### src/rtl/xor_2x1.sv
// xor_2x1: bitwise two-input XOR datapath primitive.
// Provides a zero-latency combinational result (out, any_diff) plus a
// valid-qualified registered copy (out_q, out_valid, parity) and a
// saturating count of accepted cycles whose XOR result was nonzero.
// Optional feature macro: XOR_2X1_HAMMING_EN -- when defined, ham_q carries
// the popcount of the captured XOR result; otherwise ham_q is tied to 0
// and no popcount logic exists.
module xor_2x1 #(
  parameter int WIDTH = 1,
  parameter int CNT_W = 16,
  localparam int HAM_W = $clog2(WIDTH + 1)
) (
  input  logic             clk,
  input  logic             rst,
  input  logic [WIDTH-1:0] in0,
  input  logic [WIDTH-1:0] in1,
  input  logic             in_valid,
  output logic [WIDTH-1:0] out,
  output logic [WIDTH-1:0] out_q,
  output logic             out_valid,
  output logic             parity,
  output logic             any_diff,
  output logic [CNT_W-1:0] diff_cnt,
  output logic [HAM_W-1:0] ham_q
);

  // A zero-width datapath is meaningless; stop elaboration early.
  if (WIDTH < 1) begin : g_bad_width
    $error("xor_2x1: WIDTH must be at least 1");
  end

  localparam logic [CNT_W-1:0] CNT_MAX = {CNT_W{1'b1}};

  logic [WIDTH-1:0] xor_val;

  // Zero-latency difference; no dependence on clock, reset or valid.
  always_comb begin
    xor_val  = in0 ^ in1;
    out      = xor_val;
    any_diff = |xor_val;
  end

  // Capture the XOR result on accepted cycles; reset discards any pending capture.
  always_ff @(posedge clk) begin
    if (rst) begin
      out_q     <= '0;
      out_valid <= 1'b0;
    end else begin
      out_valid <= in_valid;
      if (in_valid) begin
        out_q <= xor_val;
      end
    end
  end

  // Parity follows out_q directly, so it moves in step with the registered result.
  always_comb begin
    parity = ^out_q;
  end

  // Count accepted cycles with a nonzero difference, sticking at the maximum.
  always_ff @(posedge clk) begin
    if (rst) begin
      diff_cnt <= '0;
    end else if (in_valid && any_diff && (diff_cnt != CNT_MAX)) begin
      diff_cnt <= diff_cnt + CNT_W'(1);
    end
  end

`ifdef XOR_2X1_HAMMING_EN
  logic [HAM_W-1:0] pop_cnt;

  // Population count of the current XOR result.
  always_comb begin
    pop_cnt = '0;
    for (int i = 0; i < WIDTH; i++) begin
      pop_cnt = pop_cnt + HAM_W'(xor_val[i]);
    end
  end

  // Register the popcount alongside out_q so both describe the same capture.
  always_ff @(posedge clk) begin
    if (rst) begin
      ham_q <= '0;
    end else if (in_valid) begin
      ham_q <= pop_cnt;
    end
  end
`else
  // Port kept for interface stability; no popcount hardware when disabled.
  assign ham_q = '0;
`endif

endmodule

### config.mk
export PLATFORM = asap7
export DESIGN_NAME = xor_2x1
export DESIGN_NICKNAME = d
export VERILOG_FILES = /design/src/rtl/xor_2x1.sv
export SDC_FILE = /design/constraint.sdc
export NUM_CORES = 1
export LEC_CHECK = 0
export BUFFER_PORTS_ARGS = -buffer_cell BUFx2_ASAP7_75t_R
export CAP_MARGIN = 5
export CORE_MARGIN = 1
export CORE_UTILIZATION = 40
export CORNER = BC
export CTS_CLUSTER_DIAMETER = 40
export DETAILED_ROUTE_END_ITERATION = 12
export GPL_TIMING_DRIVEN = 1
export PLACE_DENSITY_LB_ADDON = 0.08
export SLEW_MARGIN = 20
export SYNTH_ARGS = -nofsm -noshare
export SYNTH_HDL_FRONTEND = slang
export SYNTH_SLANG_ARGS = --single-unit
### constraint.sdc
# times in ps, capacitances in fF
create_clock -name clk -period 260 [get_ports clk]
set_clock_uncertainty 15 [all_clocks]
set_input_delay 26 -clock clk [delete_from_list [all_inputs] [get_ports clk]]
set_output_delay 26 -clock clk [all_outputs]
set_load 0.5 [all_outputs]
==> results of run 1 <==
-- Yosys cell counts, types with 4 or more instances --
cell type  number  area share [%]
AND5x1          4             3.1
AND2x2          5             2.9
OR4x1           9             6.1
INVx1          23             6.6
AND3x1          7             4.0
NOR2x1         10             5.8
AO21x1          5             2.9
BUFx2           6             2.9
DFFHQNx1       18              35
-- routing by layer --
metal  track usage [%]  wire length [um]
M2               13.74               127
M3               9.065               128
M4               2.167                25
M5               2.339                 9
M6                   0                 0
M7                   0                 0
-- through the flow --
stage | hold slack, ps | util [%] | total power [mW]
global route | 3.390 | 49.64 | 0.1887
finish | 2.585 | 49.64 | 0.1851
global placement | 24.61 | 48.31 | 0.1283
CTS | 2.724 | 49.64 | 0.1854
floorplan | 13.96 | - | 0.1252
detailed placement | 24.77 | 48.31 | 0.1284
-- kinds of logic after synthesis --
| kind of cell | after synthesis |
|---|---|
| flip-flops | 18 |
| AND/OR/NAND/NOR | 52 |
| other | 1 |
| AO/OA/AOI/OAI | 19 |
| buffers and inverters | 32 |
| XOR/XNOR | 1 |
-- path summary, 6_finish.rpt --
check	start	endpoint	slack, ps	cells past startpoint
max	diff_cnt[12]	diff_cnt[3]	41	4
min	rst	diff_cnt[15]	3	3
max reg2reg	diff_cnt[12]	diff_cnt[3]	41	4
min reg2reg	diff_cnt[15]	diff_cnt[15]	26	1
-- power by group --
group / internal [mW] / switching (mW)
Sequential: 0.105 / 0.00174
Combinational: 0.00854 / 0.00907
Clock: 0.0249 / 0.0355
Total: 0.139 / 0.0463
-- state kept, by name (all words and copies together) (netlist names) --
register / cells
diff_cnt: 16
out_q: 1
out_valid: 1
-- worst min-delay path: stages --
cell,delay [ps]
BUFx2,10
BUFx2,20
AOI21x1,8
-- timing repair --
item,in CTS,in global routing
resized for setup,0,0
hold endpoints to repair,5,0
hold buffers,2,0
setup buffers,0,0
-- cell type report --
cell class,instances,area (sq um)
Clock buffer,4,0.3353
Multi-Input combinational cell,72,8.019
Tie cell,1,0.04374
Inverter,23,1.006
Sequential cell,18,5.249
Fill cell,204,18.25
Timing Repair Buffer,28,2.056
Tap cell,44,1.283
==> metrics.csv, run 1 <==
metric,value,unit
worstSetupStartpointType,register,
hp-class,in -> reg,
clk_latency,34,ps
ys.flop_type,DFFHQNx1,
synth-compound-area-share,17.24,%
area_growth,18.88,%
grt_start_max_net_pins,15,
dp_hpwl,218.1,um
port_buffers,25,
synth_cells,123,
synth_xor_area_share,1.060,%
dp_slack,40.45,ps
synth_simple_gate_area_share,34.68,%
drcViolationCount,0,
ys_warn_count,1,
drive_gt1_share,34.93,%
clk_pin_slew_worst_paths,24,ps
p_leak,10.13,nW
final_cell_mix,"BUFx2, INVx1, DFFHQNx1",
cpLargestDelayFamily,simple AND/OR/NAND/NOR gates,
slew_headroom,77.48,%
gp_congestion,0.4861,
drt_iter0_drc,29,
post-route-period-util,84.07,%
async_flop_share,0,%
cp-end-kind,register,
fmax,4.575,GHz
die_y,8.151,um
grt-ovfl-total,0,
cp.arrival,231,ps
critPathMaxStageDelay,53,ps
dieArea,66.44,sq um
cts_tree,done,
period_needed,218.6,ps
stdcell_count,190,
setup.worst_path.class,reg -> reg,
initial_core_util,41.75,%
tns,0,ps
syn_area_per_cell,0.1230,sq um
cts_root_buffer,BUFx2,
htree_num_levels,1,
crit_chain,OR4x1 -> OR4x1 -> NAND3x1 -> AND3x1,
diodes,0,
path_common_cell,OR4x1,
cellPowerDensity,10290,mW/mm^2
dr_total_vias,1114,
setup_viol,0,
syn-cell-area,15.13,sq um
slowest_stage,OR4x1,
yosysSeqAreaShare,34.68,%
ys_types,28,
fp.dieW,8.151,um
routed_wl,291,um
cts_buffer_depth,2,
nets,152,
first_global_vias,1019,
core,36.25,sq um
worst_slew_pin_slew,72.08,ps
cp.required,272,ps
vias_per_cell,5.863,
ios,27,
grt_first_pass_wirelength,465,um
numCtsBuffers,3,
setup_slack,41.41,ps
status,completed,
final_hold_viol_count,0,
synthAdderAreaFrac,0,%
wire_per_inst,1.532,um
final_common_cell,BUFx2,
crit_path_max_fanout,8,
rows,22,
synth_comb_area_leader,simple AND/OR/NAND/NOR gates,
grtUsageTotal,5.516,%
drv_cap,0,
crit_buf_inv,0,
drv_slew,0,
dpl_cell_area,17.51,sq um
synth_nets,128,
ir_worst_vdd,2.674,mV
place_inst,184,
drtAntennaViolNets,0,
first_pass_iters,2,
stdcell_area,17.99,sq um
rsz0062_at_grt,no,
cts.sinks,18,
ys_ff_latch,18,
Power figures use the tool's default switching activity.
==> run 2, diff against run 1 <==
clock period = 180 ps   (was 260 ps; I/O delays follow)
==> metrics.csv, run 2 (synthesis gave the netlist of run 1 again) <==
metric,value,unit,change
place_inst,213,,+16%
grt_first_pass_wirelength,563,um,+21%
area_growth,48.56,%,
wire_per_inst,1.553,um,+1.4%
startpoint,diff_cnt[4],,
drv_cap,0,,unchanged
grtUsageTotal,6.680,%,+1.2 points
violations,negative setup slack,,
worstSetupStartpointType,register,,
first_global_vias,1267,,+24%
final_common_cell,BUFx3,,
period_needed,187.8,ps,-30.82 ps
slew_headroom,88.48,%,+11 points
rsz0062_at_grt,yes,,
drcViolationCount,0,,unchanged
routed_wl,354,um,+22%
dp_hpwl,276.8,um,+27%
drive_gt1_share,53.80,%,+19 points
status,finished with violations,,
worst_slew_pin_slew,36.87,ps,-35.21 ps
wl_m3,163,um,+27%
post-route-period-util,104.3,%,+20 points
ir_worst_vdd,3.378,mV,+26%
hp-class,in -> reg,,
rows,22,,unchanged
cp.arrival,207,ps,-24 ps
drtAntennaViolNets,0,,unchanged
initial_core_util,41.75,%,unchanged
port_buffers,25,,unchanged
final_cell_mix,"BUFx3, BUFx2, INVx1",,
hold_depth,4,,+1
cts_tree,done,,
die_y,8.151,um,unchanged
first_pass_iters,2,,unchanged
p_leak,16.30,nW,+61%
vias_per_cell,5.987,,+2.1%
gp_congestion,0.5011,,+3.1%
r2r_slack,-8,ps,-49 ps
dieArea,66.44,sq um,unchanged
grt-ovfl-total,0,,unchanged
regMostFlops,diff_cnt,,
setup.worst_path.class,reg -> reg,,
drt-m2-wl,144,um,+13%
dr_total_vias,1365,,+23%
cts_buffer_depth,2,,unchanged
stdcell_count,228,,+20%
drt_iter0_drc,21,,-28%
cp.required,199,ps,-73 ps
clk_latency,34,ps,about the same
setup_slack,-7.770,ps,-49.18 ps
crit_path_max_fanout,6,,-2
ios,27,,unchanged
setup_viol,13,,+13
r2r-end,diff_cnt[12],,
numCtsBuffers,3,,unchanged
hold_start,rst,,
drv_slew,0,,unchanged
post-route-util,62.03,%,+12 points
cts_root_buffer,BUFx2,,
htree_num_levels,1,,unchanged
clk_pin_slew_worst_paths,24,ps,about the same
m4_wirelength,37,um,+48%
core,36.25,sq um,unchanged
r2r_cells,4,,unchanged
diodes,0,,unchanged
fp.dieW,8.151,um,unchanged
cp-end-kind,register,,
grt_start_max_net_pins,11,,-4
fillers,198,,-2.9%
highest_layer,M5,,
fmax,5.326,GHz,+16%
cts.sinks,18,,unchanged
cellPowerDensity,12270,mW/mm^2,+19%
largestRegisters,"diff_cnt: 16 flops, out_q: 1 flops, out_valid: 1 flops",,
r2r-start,diff_cnt[4],,
min_to,diff_cnt[15],,
nets,190,,+25%
largest_register_ffs,16,,unchanged
final_hold_viol_count,0,,unchanged
[run 2: changes by cell type in the layout (fill, tap and decap cells not counted), moves of 3 or more]
cell | before | now
AND5x1 | 4 | 1
AND5x2 | 0 | 3
BUFx3 | 1 | 35
BUFx6f | 0 | 3
[run 2: critical path, cell delays in order (launching register included)]
cell	delay, ps
DFFHQNx2	46
OR4x2	35
OR4x2	37
OR4x1	28
OA211x2	26
[run 2: layer usage]
layer  global-route usage (%)  vias to the layer above
M5                      2.144                        0
M1                          -                      542
M6                          0                        0
M2                      15.10                      709
M7                          0                        -
M4                      2.477                       16
M3                      12.90                       98
[run 2: final cells by class]
class	count	area, sq um	share of cell area [%]
inverter	23	1.006	4.475
clock buffer	4	0.3353	1.492
multi-input combinational	72	8.996	40.01
tap	44	1.283	5.707
tie	1	0.04374	0.1946
timing repair buffer	66	5.540	24.64
sequential	18	5.278	23.48
[run 2: report_power, final]
group / internal, mW / leakage, nW / switching (mW)
Sequential: 0.152 / 3.05 / 0.000949
Combinational: 0.0190 / 13.0 / 0.0180
Clock: 0.0360 / 0.217 / 0.0497
Total: 0.207 / 16.3 / 0.0687
[run 2: stage by stage]
stage	total power [mW]	area (sq um)	setup WS (ps)	hold WS [ps]	setup TNS, ps
3_5_place_dp	0.1943	20.63	-12.97	23.61	-132.5
3_3_place_gp	0.1942	20.63	-12.40	23.28	-116.4
2_1_floorplan	0.1817	15.67	-20.61	5.956	-151.1
4_1_cts	0.2775	21.87	-9.358	2.726	-37.51
5_1_grt	0.2831	22.48	-10.92	2.789	-97.12
6_report	0.2758	22.48	-7.770	2.885	-47.65
[run 2: repair_timing]
item                                    CTS  global route
hold endpoints to repair                  6             0
pin swaps                                 8             7
endpoints found under the setup margin   15            16
hold buffers                              3             0
gates resized for setup                   3             3
setup buffers                             5             3
[run 2: worst max path at each step]
stage | to | slack (ps) | cells after the start
floorplan | diff_cnt[12] | -21 | 4
global placement | diff_cnt[12] | -12 | 4
detailed placement | diff_cnt[12] | -13 | 4
CTS | diff_cnt[11] | -9 | 4
global route | diff_cnt[15] | -11 | 5
finish | diff_cnt[12] | -8 | 4
==> run 3, diff against run 2 <==
ABC_AREA = 1   (was not set)
==> metrics.csv, run 3 <==
metric,value,unit,change
status,completed,,
seqCellArea,5.293,sq um,+0.28%
grtUsageTotal,5.857,%,-0.82 points
hold_ws,4.362,ps,+1.476 ps
p_leak,15.99,nW,-1.9%
synth_top_area_share,28.94,%,-5.7 points
nets,216,,+14%
drcViolationCount,0,,unchanged
dieArea,76.27,sq um,+15%
fillers,256,,+29%
numCtsBuffers,3,,unchanged
worst_slew_pin_slew,65.67,ps,+28.80 ps
ys.flop_type,DFFHQNx1,,
setup.worst_path.class,reg -> reg,,
dpl_cell_area,22.77,sq um,+10%
synth_area_leaders,"DFFHQNx1, NOR2x1, NAND2x1",,
port_buffers,25,,unchanged
grt-ovfl-total,0,,unchanged
vias_per_cell,5.043,,-16%
cp-end-kind,register,,
area_growth,32.15,%,
ios,27,,unchanged
largestRegisters,"diff_cnt: 16 flops, out_q: 1 flops, out_valid: 1 flops",,
wl_m3,160,um,-1.8%
synth_nets,162,,+27%
m4_wirelength,25,um,-32%
setup_viol,0,,-13
stdcell_count,258,,+13%
grt_start_max_net_pins,11,,unchanged
syn-cell-area,18.14,sq um,+20%
highest_layer,M5,,
drtAntennaViolNets,0,,unchanged
cts_tree,done,,
ys_types,21,,-25%
period_needed,175.8,ps,-11.94 ps
syn_area_per_cell,0.1155,sq um,-6.1%
die_y,8.733,um,+7.1%
drt-m2-wl,132,um,-8.3%
tns,0,ps,+47.65 ps
post-route-period-util,97.68,%,-6.6 points
cts_buffer_depth,2,,unchanged
ys_warn_count,1,,unchanged
first_pass_iters,2,,unchanged
htree_num_levels,1,,unchanged
ir_worst_vdd,2.811,mV,-17%
worstSetupStartpointType,register,,
hp-class,in -> reg,,
drv_slew,0,,unchanged
cts_root_buffer,BUFx2,,
regMostFlops,diff_cnt,,
dr_total_vias,1301,,-4.7%
first_global_vias,1336,,+5.4%
largest_register_ffs,16,,unchanged
place_inst,246,,+15%
cts.sinks,18,,unchanged
initial_core_util,41.80,%,+0.049 points
async_flop_share,0,%,unchanged
grt_first_pass_wirelength,570,um,+1.2%
fmax,5.687,GHz,+6.8%
gp_congestion,0.4840,,-3.4%
crit_path_max_fanout,3,,-3
drv_cap,0,,unchanged
final_hold_viol_count,0,,unchanged
diodes,0,,unchanged
wire_per_inst,1.291,um,-17%
final_common_cell,BUFx2,,
synth.most_common_cell,NOR2x1,,
slew_headroom,79.48,%,-9.0 points
final_cell_mix,"BUFx2, NOR2x1, BUFx3",,
rsz0062_at_grt,yes,,
stdcell_area,23.97,sq um,+6.6%
synth_common_cells,"NOR2x1, NAND2x1, INVx1",,
drive_gt1_share,42.38,%,-11 points
rows,24,,+9.1%
cellPowerDensity,11880,mW/mm^2,-3.2%
multi_input_area,10.89,sq um,+21%
synth_top_cell_by_area,DFFHQNx1,,
ys_ff_latch,18,,unchanged
cp.arrival,188,ps,-19 ps
cp.required,192,ps,-7 ps
core,43.39,sq um,+20%
dp_hpwl,283.9,um,+2.6%
clk_latency,34,ps,about the same
drt_iter0_drc,8,,-62%
routed_wl,333,um,-5.9%
clk_pin_slew_worst_paths,25,ps,about the same
synth_cells,157,,+28%
yosysSeqAreaShare,28.94,%,-5.7 points
fp.dieW,8.733,um,+7.1%
==> run 3: cell count changes after synthesis, moves of 4 or more <==
cell | before | now
NAND2x1 | 1 | 24
NOR2x1 | 10 | 29
AOI21x1 | 2 | 15
OR4x1 | 9 | 0
AND3x1 | 7 | 0
OAI21x1 | 1 | 8
INVx2 | 0 | 5
NOR2x2 | 0 | 5
AND5x1 | 4 | 0
NAND2x2 | 0 | 4
==> run 3: cells by family (layout without fill, tap and decap cells) <==
group	Yosys count	count (layout)	share of synthesized area, %
flops	18	18	28.94
compound gates	30	30	18.41
buf+inv	35	88	11.41
simple gates	70	70	38.34
xor+xnor	3	3	2.653
other cells	1	1	0.2412
==> run 3: per-layer routing <==
layer | GRT usage (%) | vias up
M1 | - | 575
M2 | 12.08 | 663
M3 | 11.90 | 44
M4 | 2.145 | 19
M5 | 2.301 | 0
M6 | 0 | 0
M7 | 0 | -
==> run 3: critical path, stage by stage, from the launching register on <==
cell and delay, ps:
DFFHQNx1 48, NOR2x2 16, NAND2x2 15, BUFx3 17
NOR2x1 13, AND2x2 19, AO21x1 17, NOR2x1 7
==> run 3: final timing paths <==
kind | start | end | slack, ps | cells after the start
worst min register to register | diff_cnt[8] | diff_cnt[8] | 34 | 2
worst min-delay path | rst | diff_cnt[11] | 4 | 4
worst max-delay path | diff_cnt[1] | diff_cnt[4] | 4 | 7
worst max register to register | diff_cnt[1] | diff_cnt[4] | 4 | 7
==> run 3: cell type report <==
| cell class | instances | share of cell area [%] |
|---|---|---|
| clock buffer | 4 | 1.399 |
| inverter | 29 | 6.204 |
| multi-input combinational | 103 | 45.44 |
| sequential | 18 | 22.08 |
| tap | 48 | 5.839 |
| tie | 1 | 0.1825 |
| timing repair buffer | 55 | 18.86 |
==> run 3: stage by stage <==
step	worst slack (ps)	utilization (%)	power, mW
final	4.170	55.24	0.2848
after detailed placement	-1.669	52.49	0.2014
after floorplan	-0.9771	-	0.1901
after global placement	-0.04906	52.49	0.2012
after CTS	1.243	53.76	0.2860
after global routing	-2.690	55.24	0.2925
==> run 3: repair_timing <==
item                                   CTS  global route
gates resized for setup                  0             4
endpoints found under the hold margin    9             0
setup buffers                            0             5
setup endpoints to repair                0            11
hold buffers                             3             0
==> run 3: where the power goes <==
group          internal, mW  total [mW]  switching [mW]
combinational        0.0189      0.0426          0.0237
clock                0.0360      0.0880          0.0519
sequential            0.152       0.154         0.00189
